--- src/rtl/bus_arbiter_if.sv ---
// Master-side channel of bus_arbiter: one transfer request plus its completion pulses.
`timescale 1ns/1ps
interface bus_arbiter_if;
  logic        req;
  logic [29:0] address;
  logic [31:0] data_out;
  logic [3:0]  data_strobes;
  logic        read;
  logic        write;
  logic        ack;
  logic        bus_error;

  modport master (
    output req, address, data_out, data_strobes, read, write,
    input  ack, bus_error
  );

  modport slave (
    input  req, address, data_out, data_strobes, read, write,
    output ack, bus_error
  );
endinterface

--- src/rtl/bus_arbiter.sv ---
// Two-master bus arbiter with hold-limited fairness and memory/display address decode.
// Optional macro BUS_ARBITER_ROUND_ROBIN_EN: simultaneous requests from IDLE favour the master not granted last.
`timescale 1ns/1ps
module bus_arbiter #(
  parameter int HOLD_MAX = 8
) (
  input  logic         clock,
  input  logic         reset,
  bus_arbiter_if.slave m0,
  bus_arbiter_if.slave m1,
  output logic [29:0]  address,
  output logic [31:0]  data_out,
  output logic [3:0]   data_strobes,
  output logic         read,
  output logic         write,
  output logic         memory_cs,
  output logic         display_cs
);

  localparam int               CNT_W   = $clog2(HOLD_MAX) + 1;
  localparam logic [CNT_W-1:0] CNT_MAX = CNT_W'(HOLD_MAX);
  localparam logic [CNT_W-1:0] CNT_ONE = CNT_W'(1);
  localparam logic [7:0]       MEM_REGION  = 8'h00;
  localparam logic [7:0]       DISP_REGION = 8'hff;

  typedef enum logic [1:0] {IDLE, BUS, ACK} state_t;

  state_t           state_q, state_d;
  logic             owner_q, owner_d;
  logic [CNT_W-1:0] hold_q, hold_d;
  logic             grant;
  logic             idle_pick;

  logic [29:0]      addr_q;
  logic [31:0]      data_q;
  logic [3:0]       strb_q;
  logic             rd_q, wr_q, mem_q, disp_q;

  logic [29:0]      sel_addr;
  logic [31:0]      sel_data;
  logic [3:0]       sel_strb;
  logic             sel_rd, sel_wr;

  function automatic logic [CNT_W-1:0] sat_inc(input logic [CNT_W-1:0] cnt);
    return (cnt >= CNT_MAX) ? CNT_MAX : cnt + CNT_ONE;
  endfunction

`ifdef BUS_ARBITER_ROUND_ROBIN_EN
  logic rr_pref_q;
  assign idle_pick = rr_pref_q;
`else
  assign idle_pick = 1'b0;
`endif

  // State register: owner, hold count and arbitration memory
  always_ff @(posedge clock or negedge reset) begin
    if (!reset) begin
      state_q <= IDLE;
      owner_q <= 1'b0;
      hold_q  <= '0;
`ifdef BUS_ARBITER_ROUND_ROBIN_EN
      rr_pref_q <= 1'b0;
`endif
    end else begin
      state_q <= state_d;
      owner_q <= owner_d;
      hold_q  <= hold_d;
`ifdef BUS_ARBITER_ROUND_ROBIN_EN
      if (grant) rr_pref_q <= ~owner_d;
`endif
    end
  end

  // Next state and arbitration
  always_comb begin
    state_d = state_q;
    owner_d = owner_q;
    hold_d  = hold_q;
    grant   = 1'b0;
    unique case (state_q)
      IDLE: begin
        if (m0.req || m1.req) begin
          grant   = 1'b1;
          state_d = BUS;
          owner_d = (m0.req && m1.req) ? idle_pick : m1.req;
          hold_d  = CNT_ONE;
        end
      end
      BUS: state_d = ACK;
      ACK: begin
        if (m0.req || m1.req) begin
          grant   = 1'b1;
          state_d = BUS;
          if (m0.req && m1.req) begin
            // Owner keeps the bus until it has used up its hold budget.
            owner_d = (hold_q >= CNT_MAX) ? ~owner_q : owner_q;
          end else begin
            owner_d = m1.req;
          end
          hold_d = (owner_d == owner_q) ? sat_inc(hold_q) : CNT_ONE;
        end else begin
          state_d = IDLE;
          hold_d  = '0;
        end
      end
      default: state_d = IDLE;
    endcase
  end

  always_comb begin
    sel_addr = owner_d ? m1.address      : m0.address;
    sel_data = owner_d ? m1.data_out     : m0.data_out;
    sel_strb = owner_d ? m1.data_strobes : m0.data_strobes;
    sel_rd   = owner_d ? m1.read         : m0.read;
    sel_wr   = owner_d ? m1.write        : m0.write;
  end

  // Transfer capture: granted master's request is registered on entry to BUS
  always_ff @(posedge clock or negedge reset) begin
    if (!reset) begin
      addr_q <= '0;
      data_q <= '0;
      strb_q <= '0;
      rd_q   <= 1'b0;
      wr_q   <= 1'b0;
      mem_q  <= 1'b0;
      disp_q <= 1'b0;
    end else if (grant) begin
      addr_q <= sel_addr;
      data_q <= sel_data;
      strb_q <= sel_strb;
      rd_q   <= sel_rd;
      wr_q   <= sel_wr;
      mem_q  <= (sel_addr[29:22] == MEM_REGION);
      disp_q <= (sel_addr[29:22] == DISP_REGION);
    end
  end

  // Outputs: address/data hold between transfers, strobes only in BUS, completion only in ACK
  always_comb begin
    address      = addr_q;
    data_out     = data_q;
    data_strobes = strb_q;
    read         = 1'b0;
    write        = 1'b0;
    memory_cs    = 1'b0;
    display_cs   = 1'b0;
    m0.ack       = 1'b0;
    m1.ack       = 1'b0;
    m0.bus_error = 1'b0;
    m1.bus_error = 1'b0;
    if (state_q == BUS) begin
      memory_cs  = mem_q;
      display_cs = disp_q;
      read       = rd_q & (mem_q | disp_q);
      write      = wr_q & (mem_q | disp_q);
    end
    if (state_q == ACK) begin
      if (mem_q || disp_q) begin
        m0.ack = ~owner_q;
        m1.ack = owner_q;
      end else begin
        m0.bus_error = ~owner_q;
        m1.bus_error = owner_q;
      end
    end
  end

endmodule

--- src/flat_wrapper.sv ---
// flat-port wrapper written by rule: the top's interface ports become plain ports
module bus_arbiter_flat 
#(
  parameter int HOLD_MAX = 8
)
  (clock, reset, address, data_out, data_strobes, read, write, memory_cs, display_cs, m0_req, m0_address, m0_data_out, m0_data_strobes, m0_read, m0_write, m0_ack, m0_bus_error, m1_req, m1_address, m1_data_out, m1_data_strobes, m1_read, m1_write, m1_ack, m1_bus_error);
  bus_arbiter_if m0_i ();
  bus_arbiter_if m1_i ();
  input  logic clock;
  input  logic reset;
  output logic [29:0] address;
  output logic [31:0] data_out;
  output logic [3:0] data_strobes;
  output logic read;
  output logic write;
  output logic memory_cs;
  output logic display_cs;
  input wire logic [$bits(m0_i.req)-1:0] m0_req;
  input wire logic [$bits(m0_i.address)-1:0] m0_address;
  input wire logic [$bits(m0_i.data_out)-1:0] m0_data_out;
  input wire logic [$bits(m0_i.data_strobes)-1:0] m0_data_strobes;
  input wire logic [$bits(m0_i.read)-1:0] m0_read;
  input wire logic [$bits(m0_i.write)-1:0] m0_write;
  output wire logic [$bits(m0_i.ack)-1:0] m0_ack;
  output wire logic [$bits(m0_i.bus_error)-1:0] m0_bus_error;
  input wire logic [$bits(m1_i.req)-1:0] m1_req;
  input wire logic [$bits(m1_i.address)-1:0] m1_address;
  input wire logic [$bits(m1_i.data_out)-1:0] m1_data_out;
  input wire logic [$bits(m1_i.data_strobes)-1:0] m1_data_strobes;
  input wire logic [$bits(m1_i.read)-1:0] m1_read;
  input wire logic [$bits(m1_i.write)-1:0] m1_write;
  output wire logic [$bits(m1_i.ack)-1:0] m1_ack;
  output wire logic [$bits(m1_i.bus_error)-1:0] m1_bus_error;
  assign m0_i.req = m0_req;
  assign m0_i.address = m0_address;
  assign m0_i.data_out = m0_data_out;
  assign m0_i.data_strobes = m0_data_strobes;
  assign m0_i.read = m0_read;
  assign m0_i.write = m0_write;
  assign m0_ack = m0_i.ack;
  assign m0_bus_error = m0_i.bus_error;
  assign m1_i.req = m1_req;
  assign m1_i.address = m1_address;
  assign m1_i.data_out = m1_data_out;
  assign m1_i.data_strobes = m1_data_strobes;
  assign m1_i.read = m1_read;
  assign m1_i.write = m1_write;
  assign m1_ack = m1_i.ack;
  assign m1_bus_error = m1_i.bus_error;
  bus_arbiter #(.HOLD_MAX(HOLD_MAX)) u_core (.clock(clock), .reset(reset), .m0(m0_i), .m1(m1_i), .address(address), .data_out(data_out), .data_strobes(data_strobes), .read(read), .write(write), .memory_cs(memory_cs), .display_cs(display_cs));
endmodule
--- config.mk ---
export PLATFORM = asap7
export DESIGN_NAME = bus_arbiter_flat
export DESIGN_NICKNAME = d
export VERILOG_FILES = /design/src/rtl/bus_arbiter_if.sv /design/src/rtl/bus_arbiter.sv /design/src/flat_wrapper.sv
export SDC_FILE = /design/constraint.sdc
export NUM_CORES = 1
export LEC_CHECK = 0
export BUFFER_PORTS_ARGS = -buffer_cell BUFx2_ASAP7_75t_R
export CAP_MARGIN = 30
export CORE_MARGIN = 1.5
export CORE_UTILIZATION = 50
export CORNER = BC
export DETAILED_ROUTE_END_ITERATION = 7
export PLACE_DENSITY = 0.82
export SYNTH_ARGS = -nofsm -noshare
export SYNTH_HDL_FRONTEND = slang
export SYNTH_SLANG_ARGS = --single-unit
--- constraint.sdc ---
# times in ps, capacitances in fF
create_clock -name clock -period 370 [get_ports clock]
set_input_delay 0 -clock clock [delete_from_list [all_inputs] [get_ports clock]]
set_output_delay 0 -clock clock [all_outputs]
set_load 5 [all_outputs]
Word-level counts from Yosys, hierarchy flattened
Index checks and enable logic that the tools add are counted.
Word-level totals
  flip-flop bits (word level): 77
  bits of input ports: 140
  logic and storage cells: 64
Operators by class
  add/sub/neg operators: 1
  $lt $le $gt $ge: 1
  equal/unequal tests: 5
  mux-type cells: 35
  bitwise operators: 4
  reductions and logical operators: 8
Operators with widths (count)
  2-to-1 mux 32 bit: 1
  2-to-1 mux 30 bit: 1
  2-to-1 mux 1 bit: 24
  2-to-1 mux 4 bit: 5
  equality test 8 bit (second input constant): 1
  zero test 8 bit: 1
  case mux 4 bit (2 select lines): 1
  case mux 2 bit (3 select lines): 1
  adder 4 x 1 -> 4 bit (second input constant): 1
  greater-or-equal comparator 4 bit (second input constant): 1
  AND 1 bit: 2
  equality test 2 x 1 -> 1 bit (second input constant): 1
  equality test 2 bit (second input constant): 1
  zero test 2 bit: 1
  logical OR 1 bit: 2
  2-to-1 mux 2 bit: 1
  inequality test 2 x 1 -> 1 bit (second input constant): 1
  case mux 1 bit (2 select lines): 1
  AND reduction 2 bit: 1
  nonzero test 2 bit: 1
  OR reduction 2 bit: 1
  equality test 1 bit: 1
  logical AND 1 bit: 1
  inverter 1 bit: 1
  OR 1 bit: 1

Depth between registers and ports, before layout
Gate-level depths: netlist (run 1).
  word-level depth: 9
  mapped depth: 10

Least setup slack after synthesis (run 1)
No wires, ideal clock.
  path kind: reg2reg
  start point: register u_core.hold_q[3]
  end point: register u_core.mem_q
  setup time: 14.6 ps
  arrival: 193.6 ps
  slack: 161.7 ps
  stages on the path, launching flop included: 10
  cells stage by stage: DFFASRHQNx1 > BUFx6f > INVx2 > OR4x1 > OA211x2 > BUFx6f > BUFx12f > OR4x1 > OAI21x1 > AO21x2
Between the ends
  word-level cells in the longest chain between the ends: 9
RTL lines
  from (decl): line bus_arbiter.sv:30  | logic [CNT_W-1:0] hold_q, hold_d;
  from (signal assigned): line bus_arbiter.sv:67  | hold_q <= hold_d;
  greater-or-equal comparator 4 bit: line bus_arbiter.sv:96  | owner_d = (hold_q >= CNT_MAX) ? ~owner_q : owner_q;
  2-to-1 mux 1 bit: line bus_arbiter.sv:96
  2-to-1 mux 1 bit: line bus_arbiter.sv:94  | if (m0.req && m1.req) begin
  2-to-1 mux 1 bit: line bus_arbiter.sv:91  | if (m0.req || m1.req) begin
  2-to-1 mux 1 bit: line bus_arbiter.sv:80  | unique case (state_q)
  2-to-1 mux 1 bit: line bus_arbiter.sv:91
  case mux 1 bit (2 select lines): line bus_arbiter.sv:80
  2-to-1 mux 30 bit: line bus_arbiter.sv:111  | sel_addr = owner_d ? m1.address : m0.address;
  zero test 8 bit: line bus_arbiter.sv:134  | mem_q <= (sel_addr[29:22] == MEM_REGION);
  to (signal assigned): line bus_arbiter.sv:134
  to (decl): line bus_arbiter.sv:37  | logic rd_q, wr_q, mem_q, disp_q;
No other way between the ends. The select of a mux whose other input is x is not followed.
A chain may end at the register's enable or synchronous reset.

Worst setup path after layout (run 1)
  start point: register u_core.hold_q[3]
  end point: register u_core.data_q[11], in the netlist u_core.data_out[11]
Between the ends
  word-level cells in the longest chain between the ends: 8
RTL lines
  greater-or-equal comparator 4 bit: line bus_arbiter.sv:96
  2-to-1 mux 1 bit: line bus_arbiter.sv:96
  2-to-1 mux 1 bit: line bus_arbiter.sv:94
  2-to-1 mux 1 bit: line bus_arbiter.sv:91
  2-to-1 mux 1 bit: line bus_arbiter.sv:80
  2-to-1 mux 1 bit: line bus_arbiter.sv:91
  case mux 1 bit (2 select lines): line bus_arbiter.sv:80
  2-to-1 mux 32 bit: line bus_arbiter.sv:112  | sel_data = owner_d ? m1.data_out : m0.data_out;
  to (signal assigned): line bus_arbiter.sv:130  | data_q <= sel_data;
  to (decl): line bus_arbiter.sv:35  | logic [31:0] data_q;
No other way between the ends. The select of a mux whose other input is x is not followed.

==> summary.md, run 1 <==
| Metric | Value |
|---|---|
| Outcome | completed |
| GR Overflow Total | 0 |
| First-pass GRT wire length | between 3000 and 4000 um |
| Diode count | 0 |
| DRT M2 WL | between 600 and 700 um |
| Final setup fails | 0 |
| Max clock buf depth | 2 |
| Reg2Reg Launch Point | u_core.hold_q[3]$_DFFE_PN0P_ |
| Syn avg cell area | ~0.13 um^2 |
| Largest net degree at the start of global routing | 72 |
| GPL Wtd Cong | 0.572 |
| M4 routed WL | 243 um |
| Fillers | roughly 530 |
| DP Cell Count | 867 |
| Critical path arrival | 334 ps |
| Worst reg2reg endpoint | u_core.data_out[11]$_DFFE_PN0P_ |
| VDD IR max | around 5.3 mV |
| Port bufs | ~210 |
| Worst skew pair latency | ~48 ps |
| Drt wl/cell | around 1.9 um |
| Core area | roughly 130 um^2 |
| RSZ-0062 raised after global routing | false |
| # Max-Cap Violations | 0 |
| Setup slack after layout | 69.9 ps |
| Final Slew Violations | 0 |
| Netlist cell types | 28 |
| CP endpoint kind | register |
| Register clock-pin slew on the reported worst setup and hold paths | between 15 and 20 ps |
| Vias/cell | 6.10 |
| Commonest non-fill, non-tap cell in the layout | BUFx2 |
| CTS HTree Levels | 3 |
| Reg2Reg Depth | 8 |
| Gr usage total | 11.1% |
| Gate Count Post-Synth | 518 |
| Worst Setup EP | u_core.data_out[11]$_DFFE_PN0P_ |
| CTS sink cnt | 77 |
| Area growth syn-to-layout | 62.3% |
| Leakage | 54.9 nW |
| Crit Path Max Fanout | 32 |
| Final nets | between 1000 and 1500 |
| Data required time of the worst path | ~400 ps |
| Number of remaining DRC errors | 0 |
| Initial Util | between 50% and 60% |
| Skew final | about 3.6 ps |
| DP Wirelength | around 1300 um |
| Final setup TNS | 0 ps |
| Pre-CTS WS | roughly 110 ps |
| Final Hold Fails | 0 |
| Total number of vias | ~7100 |
| Worst slew pin tran | 198 ps |
| Most frequent cells in the layout | 501 x BUFx2, 144 x INVx1, 77 x DFFASRHQNx1, 77 x TIEHIx1, 71 x NAND2x1 |
| Crit Path Category | reg2reg |
| TritonCTS clock tree | built |
| Yosys warnings | 1 |
| PD cells | 13700 nW/um^2 |
| Pre-Repair DR Iteration Count | 3 |
| Post-Syn Area | 67.2 um^2 |
| # hold bufs at CTS | between 150 and 200 |
| Asr flop ratio synth | 100% |
| Seq cells post-synth | 77 |
| Period minus WS final | about 300 ps |
| Main synth FF type | DFFASRHQNx1 |
| Hold WC Path Type | in2reg |
| Hold Slack | between 2 and 2.5 ps |
| Startpoint types | register |
| Post-route ant nets | 0 |
| Final period utilization | about four fifths |
| Worst slew margin | about two fifths |
| I/O pin count | 214 |
| F_max | about 3300 MHz |
| Total CTS buffers | 9 |
| Post-cts sizing count | 0 |
| Final cell count without fillers | between 1000 and 1500 |
| Die Ht | ~15 um |
| Die ar. | between 200 and 250 um^2 |
| Routed wire length | between 2000 and 2500 um |
| Vias in the first global route | between 6000 and 7000 |
| Die width | 14.6 um |
| Sequential area share after synthesis | between 40% and 50% |
| Fraction of layout cells with a size suffix above 1 | between 50% and 60% |
| Crit. Startpoint | u_core.hold_q[3]$_DFFE_PN0P_ |
| Post-CTS setup buffer count | 0 |
| 1st-iter DRT viols | 183 |
| Wire length on M3 | between 1000 and 1500 um |
| Rows | 42 |
| Root Buffer | BUFx4 |
| Worst R2R Setup Slack | about 70 ps |
[registers in the layout, indices dropped and copies added (netlist names)]
| name | flops |
|---|---|
| u_core.address | 30 |
| u_core.data_out | 32 |
| u_core.data_strobes | 4 |
| u_core.disp_q | 1 |
| u_core.hold_q | 4 |
| u_core.mem_q | 1 |
| u_core.owner_q | 1 |
| u_core.rd_q | 1 |
| u_core.state_q | 2 |
| u_core.wr_q | 1 |
[cells in the mapped netlist (2+ instances only)]
cell         instances  area [um^2]
OR3x1                4        0.350
AO21x1               9        0.787
OAI21x1              3        0.350
INVx2                2        0.117
INVx1              144         6.30
BUFx12f              5         1.31
OA211x2             69         8.05
AND3x1               4        0.350
NAND2x1             71         6.21
NOR3x1               2        0.321
AND4x1               6        0.612
BUFx3                5        0.437
AOI21x1             68         7.93
BUFx2               15         1.09
AND2x2               4        0.350
DFFASRHQNx1         77         29.2
AND5x1               2        0.233
BUFx6f               8         1.17
OR4x1                4        0.408
NOR2x1               8        0.700
[cells by family (layout without fill, tap and decap cells)]
group                  count (synthesis)  after routing  share of synthesized area [%]
flip-flops                            77             77                           43.4
buffers and inverters                180            673                           15.7
other                                  1             77                         0.0651
AND/OR/NAND/NOR                      106            106                           14.4
AO/OA/AOI/OAI                        154            154                           26.4
[worst max-delay path, stage by stage (launching register included)]
cell         delay, ps
DFFASRHQNx1         62
INVx2               13
OR4x1               26
OA211x2             56
BUFx6f              36
OA211x2             32
BUFx2               15
AOI21x1              9
BUFx2               19
[worst min-delay path by stage]
stage                    from                        endpoint  slack, ps  cells past startpoint
5_1_grt                m0_req    u_core.hold_q[3]$_DFFE_PN0P_        0.7                      5
4_1_cts         m1_address[7]   u_core.address[7]$_DFFE_PN0P_        -22                      4
2_1_floorplan           reset   u_core.address[0]$_DFFE_PN0P_        -17                      0
3_3_place_gp   m1_data_out[2]  u_core.data_out[2]$_DFFE_PN0P_         28                      4
3_5_place_dp            reset  u_core.data_out[1]$_DFFE_PN0P_         12                      1
6_report               m0_req    u_core.hold_q[3]$_DFFE_PN0P_          2                      5
[where the power goes]
part,switching [W],total (W),internal [W]
registers,0.0000755,0.000475,0.000399
logic,0.000407,0.000758,0.000350
clock network,0.000112,0.000256,0.000144
total,0.000595,0.00149,0.000894
[metrics by stage]
stage | util (%) | power (W) | cell area [um^2]
4_1_cts | 77.0 | 0.00141 | 101
6_report | 83.2 | 0.00149 | 109
3_5_place_dp | 65.5 | 0.00106 | 85.9
5_1_grt | 83.2 | 0.00153 | 109
2_1_floorplan | - | 0.000931 | 70.5
3_3_place_gp | 65.1 | 0.00105 | 85.2
[cell type report]
| class | instances | area (um^2) | area share (%) |
|---|---|---|---|
| Timing Repair Buffer | 511 | 38.0 | 34.9 |
| Sequential cell | 77 | 29.2 | 26.8 |
| Multi-Input combinational cell | 260 | 27.4 | 25.1 |
| Inverter | 146 | 6.42 | 5.88 |
| Tie cell | 77 | 3.37 | 3.09 |
| Tap cell | 84 | 2.45 | 2.25 |
| Clock buffer | 15 | 2.08 | 1.91 |
| Clock inverter | 1 | 0.0875 | 0.0802 |
[layer usage]
metal | global-route usage, % | up-vias
M7 | 0 | -
M6 | 0 | 0
M5 | 5.89 | 2
M4 | 5.01 | 154
M3 | 23.9 | 575
M2 | 19.6 | 3716
M1 | - | 2693
Power figures use the tool's default switching activity.
==> inputs of run 2 (changes only) <==
--- a/config.mk
+++ b/config.mk
@@ -5,6 +5,7 @@
 export SDC_FILE = /design/constraint.sdc
 export NUM_CORES = 1
 export LEC_CHECK = 0
+export ABC_AREA = 1
 export BUFFER_PORTS_ARGS = -buffer_cell BUFx2_ASAP7_75t_R
 export CAP_MARGIN = 30
 export CORE_MARGIN = 1.5
==> constraint.sdc (replaced) <==
# times in ps, capacitances in fF
create_clock -name clock -period 292 [get_ports clock]
set_input_delay 0 -clock clock [delete_from_list [all_inputs] [get_ports clock]]
set_output_delay 0 -clock clock [all_outputs]
set_load 5 [all_outputs]
==> run 2 against run 1 <==
  * The flow now finishes with violations (negative hold slack)
  * Count of clock-buffer cells in the layout down 2
  * Worst hold slack got worse by 4.8 ps
  * Worst setup slack lost 63 ps
  * Clock power grew 7.8%
  * Register-to-register slack got worse by 63 ps
  * Final cell count down 1.5%
  * Global-route usage rose by 0.58 points
  * Fmax rose by 5.3%
  * Power is 23% higher
  * Sequential cell count stayed put
  * Synthesized cell count decreased by 5.2%
==> summary.md, run 2 <==
| Metric | Value |
|---|---|
| Final period utilization | 97.6% |
| Die width | ~15 um |
| # Max-Cap Violations | 0 |
| GR Overflow Total | 0 |
| Skew final | between 3 and 4 ps |
| First-pass GRT wire length | around 3200 um |
| DP Wirelength | approximately 1400 um |
| Vias/cell | roughly 6.5 |
| Max clock buf depth | 2 |
| Gate Count Post-Synth | between 400 and 500 |
| Cell taking the most area after synthesis | DFFASRHQNx1 |
| VDD IR max | ~6.3 mV |
| CTS HTree Levels | 3 |
| Die Ht | ~15 um |
| Reg2Reg Depth | 9 |
| Pre-Repair DR Iteration Count | 4 |
| 1st-iter DRT viols | 257 |
| Final Hold Fails | 4 |
| Diode count | 0 |
| Failing checks | negative hold slack |
| Post-route ant nets | 0 |
| GPL Wtd Cong | 0.574 |
| TritonCTS clock tree | built |
| CP endpoint kind | register |
| Gr usage total | a little under an eighth |
| Most common cell in the synthesized netlist | INVx1 |
| RSZ-0062 raised after global routing | false |
| Worst reg2reg endpoint | u_core.data_out[29]$_DFFE_PN0P_ |
| Hold WC Path Type | in2async |
| Drt wl/cell | ~2.1 um |
| F_max | 3510 MHz |
| Asr flop ratio synth | 100% |
| Leakage | 54.9 nW |
| Area growth syn-to-layout | 63.9% |
| Slowest CP cell | DFFASRHQNx1 |
| Crit Path Max Fanout | 61 |
| Commonest non-fill, non-tap cell in the layout | BUFx2 |
| Routed wire length | approximately 2500 um |
| Most frequent cells in the layout | 513 x BUFx2, 89 x INVx1, 77 x DFFASRHQNx1, 77 x TIEHIx1, 72 x AO21x1 |
| Largest net degree at the start of global routing | 75 |
| Final setup fails | 0 |
| Die ar. | approximately 210 um^2 |
| PD cells | about 17000 nW/um^2 |
| Post-Syn Area | 67.0 um^2 |
| Worst skew pair latency | between 40 and 50 ps |
| Yosys warnings | 1 |
| Worst slew pin tran | about 150 ps |
| Outcome | finished, violations left |
| Post-CTS setup buffer count | 0 |
| Final Slew Violations | 0 |
| Data required time of the worst path | roughly 340 ps |
| Final nets | about 1200 |
| Vias in the first global route | 6401 |
| Seq cells post-synth | between 70 and 80 |
| Share of the synthesized area in the top cell type | approximately 44% |
| Crit Path Category | reg2reg |
| Total CTS buffers | 9 |
| Reg2Reg Launch Point | u_core.owner_q$_DFF_PN0_ |
| Port bufs | ~210 |
| Core area | about 130 um^2 |
| CTS sink cnt | 77 |
| Max reg flops | 32 |
| Syn avg cell area | 0.136 um^2 |
| Total number of vias | ~7500 |
| Root Buffer | BUFx4 |
| Worst R2R Setup Slack | 7 ps |
| Rows | 42 |
| Hold Slack | -2.74 ps |
| Cells along the critical path | INVx3 > OAI21x1 > OAI21x1 > NOR2x2 > NOR2x2 > INVx5 > AO21x1 > OA22x2 > BUFx2 |
| Register clock-pin slew on the reported worst setup and hold paths | roughly 19 ps |
| Initial Util | roughly half |
| Startpoint types | register |
| Number of remaining DRC errors | 0 |
| Post-synth top cells | 90 x INVx1, 77 x DFFASRHQNx1, 72 x AO21x1, 68 x AND3x1, 60 x OA22x2 |
| Netlist cell types | 26 |
| Crit-path max cell delay | 56 ps |
| Critical path arrival | roughly 330 ps |
| I/O pin count | about 210 |
| Period minus WS final | 285 ps |
| Final setup TNS | 0 ps |
| Worst slew margin | roughly 52% |
| Sequential area share after synthesis | 43.6% |
| Synth top area cells | DFFASRHQNx1 44%, OA22x2 13%, AO21x1 9.4% |
| Fraction of layout cells with a size suffix above 1 | 58.3% |
| Main synth FF type | DFFASRHQNx1 |
==> run 2: kinds of logic after synthesis <==
| group | Yosys count | synth area share [%] |
|---|---|---|
| xor gates and xnor gates | 1 | 0.239 |
| buffers and inverters | 131 | 11.4 |
| other | 1 | 0.0653 |
| AOI/OAI and AO/OA | 157 | 26.8 |
| and+or+nand+nor | 124 | 17.9 |
| DFF | 77 | 43.6 |
==> run 2: critical path, delay by kind of cell, from the launching register on <==
kind	cells	cell delay, ps
flip-flops	1	56
AO/OA/AOI/OAI	4	82
AND/OR/NAND/NOR	2	51
buffers and inverters	3	47
==> run 2: how the worst max path moves through the flow <==
stage / cells after the start / end / slack (ps) / from
2_1_floorplan: 9 / u_core.address[0]$_DFFE_PN0P_ / 65 / u_core.state_q[0]$_DFFE_PN0P_
3_3_place_gp: 11 / u_core.disp_q$_DFFE_PN0P_ / 53 / u_core.state_q[0]$_DFFE_PN0P_
3_5_place_dp: 11 / u_core.disp_q$_DFFE_PN0P_ / 50 / u_core.state_q[0]$_DFFE_PN0P_
4_1_cts: 10 / u_core.data_out[31]$_DFFE_PN0P_ / 28 / u_core.state_q[0]$_DFFE_PN0P_
5_1_grt: 9 / u_core.data_out[29]$_DFFE_PN0P_ / 5 / u_core.owner_q$_DFF_PN0_
6_report: 9 / u_core.data_out[29]$_DFFE_PN0P_ / 7 / u_core.owner_q$_DFF_PN0_
==> run 2: area by class of cell <==
class                      instances  area (um^2)
clock buffer                      13         1.52
clock inverter                     3        0.219
fill                             521         21.3
inverter                          95         4.32
multi-input combinational        282         30.2
sequential                        77         29.2
tap                               84         2.45
tie                               77         3.37
timing repair buffer             523         38.5
==> run 2: per-stage QoR <==
stage | total power [W] | instances | utilization (%) | area [um^2] | setup WS (ps)
6_report | 0.00184 | 1154 | 83.8 | 110 | 6.91
3_5_place_dp | 0.00136 | 839 | 65.8 | 86.3 | 50.0
3_3_place_gp | 0.00135 | 839 | 65.8 | 86.3 | 52.8
2_1_floorplan | 0.00117 | 567 | - | 70.3 | 65.2
5_1_grt | 0.00188 | 1154 | 83.8 | 110 | 5.30
4_1_cts | 0.00174 | 1029 | 76.8 | 101 | 27.9
==> run 2: where the power goes <==
part / total (W) / switching [W] / internal [W]
clock: 0.000276 / 0.000146 / 0.000129
combinational: 0.00102 / 0.000546 / 0.000475
sequential: 0.000541 / 0.0000409 / 0.000500
==> run 2: metal layers <==
metal / track usage, % / wire length [um]
M7: 0 / 0
M2: 23.9 / 736
M3: 23.2 / 1220
M6: 0 / 0
M4: 6.59 / 395
M5: 3.84 / 128
==> run 2: repair_timing <==
| item | in CTS | in global routing |
|---|---|---|
| endpoints found under the setup margin | 0 | 0 |
| hold buffers | 174 | 125 |
| resized for setup | 0 | 0 |
| endpoints found under the hold margin | 147 | 70 |
==> inputs of run 3 (changes only) <==
--- a/config.mk
+++ b/config.mk
@@ -11,6 +11,7 @@
 export CORE_MARGIN = 1.5
 export CORE_UTILIZATION = 50
 export CORNER = BC
+export CTS_BUF_LIST = BUFx4_ASAP7_75t_R
 export DETAILED_ROUTE_END_ITERATION = 7
 export PLACE_DENSITY = 0.82
 export SYNTH_ARGS = -nofsm -noshare
==> run 3 against run 2 <==
  * The flow still finishes with violations (negative hold slack)
  * Worst hold slack improved by 2.6 ps
  * Power decreased by 1.7%
  * Utilization increased by 0.53 points
  * Clock power decreased by 14%
  * Sequential cell count unchanged
  * Count of clock-buffer cells in the layout decreased by 3
  * Sequential share of layout area decreased by 0.17 points
  * Global-route usage about the same
  * Final cell count increased by 1.2%
  * Combinational power about the same
==> summary.md, run 3 (synthesis gave the netlist of run 2 again) <==
| Metric | Value |
|---|---|
| Max reg flops | 32 |
| Period minus WS final | roughly 280 ps |
| Hold WC Path Type | in2reg |
| Fraction of layout cells with a size suffix above 1 | roughly three fifths |
| Post-cts sizing count | 0 |
| F_max | 3580 MHz |
| 1st-iter DRT viols | 156 |
| Skew final | 3.27 ps |
| Drt wl/cell | roughly 2.1 um |
| Total number of vias | 7593 |
| Vias in the first global route | about 6400 |
| TritonCTS clock tree | built |
| Initial Util | 51.1% |
| Crit. Startpoint | u_core.owner_q$_DFF_PN0_ |
| Worst skew pair latency | just under 50 ps |
| Leakage | approximately 55 nW |
| Worst slew margin | between 50 and 60% |
| Final setup fails | 0 |
| Startpoint types | register |
| Worst reg2reg endpoint | u_core.data_out[18]$_DFFE_PN0P_ |
| First-pass GRT wire length | 3200 um |
| Cells along the critical path | INVx3 > OAI21x1 > OAI21x1 > NOR2x2 > NOR2x2 > INVx5 > AO21x1 > OA22x2 > BUFx2 |
| DP Cell Count | roughly 840 |
| Final period utilization | a little over nine tenths |
| Worst slew pin tran | roughly 150 ps |
| CTS sink cnt | 77 |
| CTS HTree Levels | 3 |
| Hold Path Cell Cnt | 6 |
| Core area | around 130 um^2 |
| # Max-Cap Violations | 0 |
| PD cells | 16400 nW/um^2 |
| Gr usage total | between 10% and 20% |
| Final Hold Fails | 1 |
| Routed wire length | 2480 um |
| RSZ-0062 raised after global routing | false |
| Crit Path Max Fanout | between 60 and 70 |
| DP Wirelength | approximately 1400 um |
| Final Slew Violations | 0 |
| Worst Setup EP | u_core.data_out[18]$_DFFE_PN0P_ |
| Largest net degree at the start of global routing | between 70 and 80 |
| Max clock buf depth | 2 |
| Diode count | 0 |
| Reg2Reg Depth | 9 |
| Area growth syn-to-layout | 64.9% |
| Final nets | 1219 |
| Port bufs | ~210 |
| Vias/cell | approximately 6.5 |
| Register clock-pin slew on the reported worst setup and hold paths | about 18 ps |
| Number of remaining DRC errors | 0 |
| Die ar. | 212 um^2 |
| Crit-path max cell delay | approximately 56 ps |
| Rows | 42 |
| Critical path arrival | around 320 ps |
| Post-route ant nets | 0 |
| GPL Wtd Cong | approximately 0.57 |
| Post-CTS setup buffer count | 0 |
| Most frequent cells in the layout | 526 x BUFx2, 89 x INVx1, 77 x DFFASRHQNx1, 77 x TIEHIx1, 72 x AO21x1 |
| Total CTS buffers | 9 |
| Reg2Reg Launch Point | u_core.owner_q$_DFF_PN0_ |
| I/O pin count | about 210 |
| Pre-Repair DR Iteration Count | 4 |
| Outcome | finished, violations left |
| Final setup TNS | 0 ps |
| Crit Path Category | reg2reg |
| Slowest CP cell | DFFASRHQNx1 |
| Commonest non-fill, non-tap cell in the layout | BUFx2 |
| Worst R2R Setup Slack | 13 ps |
| Die Ht | about 15 um |
| CP endpoint kind | register |
| Die width | approximately 15 um |
| Root Buffer | BUFx4 |
| Final cell count without fillers | roughly 1200 |
| # hold bufs at CTS | between 150 and 200 |
| Failing checks | negative hold slack |
| Hold Slack | -0.123 ps |
| GR Overflow Total | 0 |
| VDD IR max | around 6.2 mV |
| Data required time of the worst path | 337 ps |
## run 3: changes by cell type in the layout (fill, tap and decap cells not counted), sizes merged
cell | previous run | this run
INV | 98 | 101
BUF | 536 | 547
## run 3: stage by stage
stage / setup WS, ps / hold WS [ps] / instance area, um^2 / utilization [%] / total power, W
floorplan: 65.2 / -16.9 / 70.3 / - / 0.00117
global placement: 52.8 / 25.2 / 86.3 / 65.8 / 0.00135
CTS: 27.8 / -23.3 / 100 / 76.6 / 0.00171
finish: 12.6 / -0.123 / 110 / 84.3 / 0.00181
detailed placement: 50.0 / 24.7 / 86.3 / 65.8 / 0.00136
global route: 10.2 / 0.706 / 110 / 84.3 / 0.00185
## run 3: final cells by class
| type | count | area, um^2 |
|---|---|---|
| tap | 84 | 2.45 |
| inverter | 95 | 4.32 |
| sequential | 77 | 29.2 |
| tie | 77 | 3.37 |
| clock inverter | 6 | 0.394 |
| fill | 507 | 20.6 |
| timing repair buffer | 537 | 39.5 |
| clock buffer | 10 | 1.02 |
| multi-input combinational | 282 | 30.2 |
## run 3: layer usage
metal  part of all wire, %  wire length, um  GRT usage, %  up-vias
M4                      17              409          6.33      125
M7                       0                0             0        -
M5                     5.3              132          4.00        0
M6                       0                0             0        0
M3                      49             1210          23.2      858
M1                       -                -             -     2744
M2                      29              724          24.0     3866
## run 3: power breakdown
part / internal, W / switching, W / total [W]
Combinational: 0.000481 / 0.000548 / 0.00103
Clock: 0.0000903 / 0.000146 / 0.000236
Sequential: 0.000500 / 0.0000407 / 0.000541
Total: 0.00107 / 0.000735 / 0.00181
## run 3: how the worst min path moves through the flow
| stage | start | endpoint | slack (ps) |
|---|---|---|---|
| 2_1_floorplan | reset | u_core.address[0]$_DFFE_PN0P_ | -17 |
| 3_3_place_gp | reset | u_core.address[18]$_DFFE_PN0P_ | 25 |
| 3_5_place_dp | reset | u_core.address[21]$_DFFE_PN0P_ | 25 |
| 4_1_cts | m0_data_out[26] | u_core.data_out[26]$_DFFE_PN0P_ | -23 |
| 5_1_grt | m0_data_out[26] | u_core.data_out[26]$_DFFE_PN0P_ | 0.7 |
| 6_report | m0_address[26] | u_core.address[26]$_DFFE_PN0P_ | -0.1 |
## run 3: critical path, delay by kind of cell (launching register included)
kind            cells  cell delay (ps)
flops               1               56
buf+inv             3               49
simple gates        2               51
compound gates      4               83
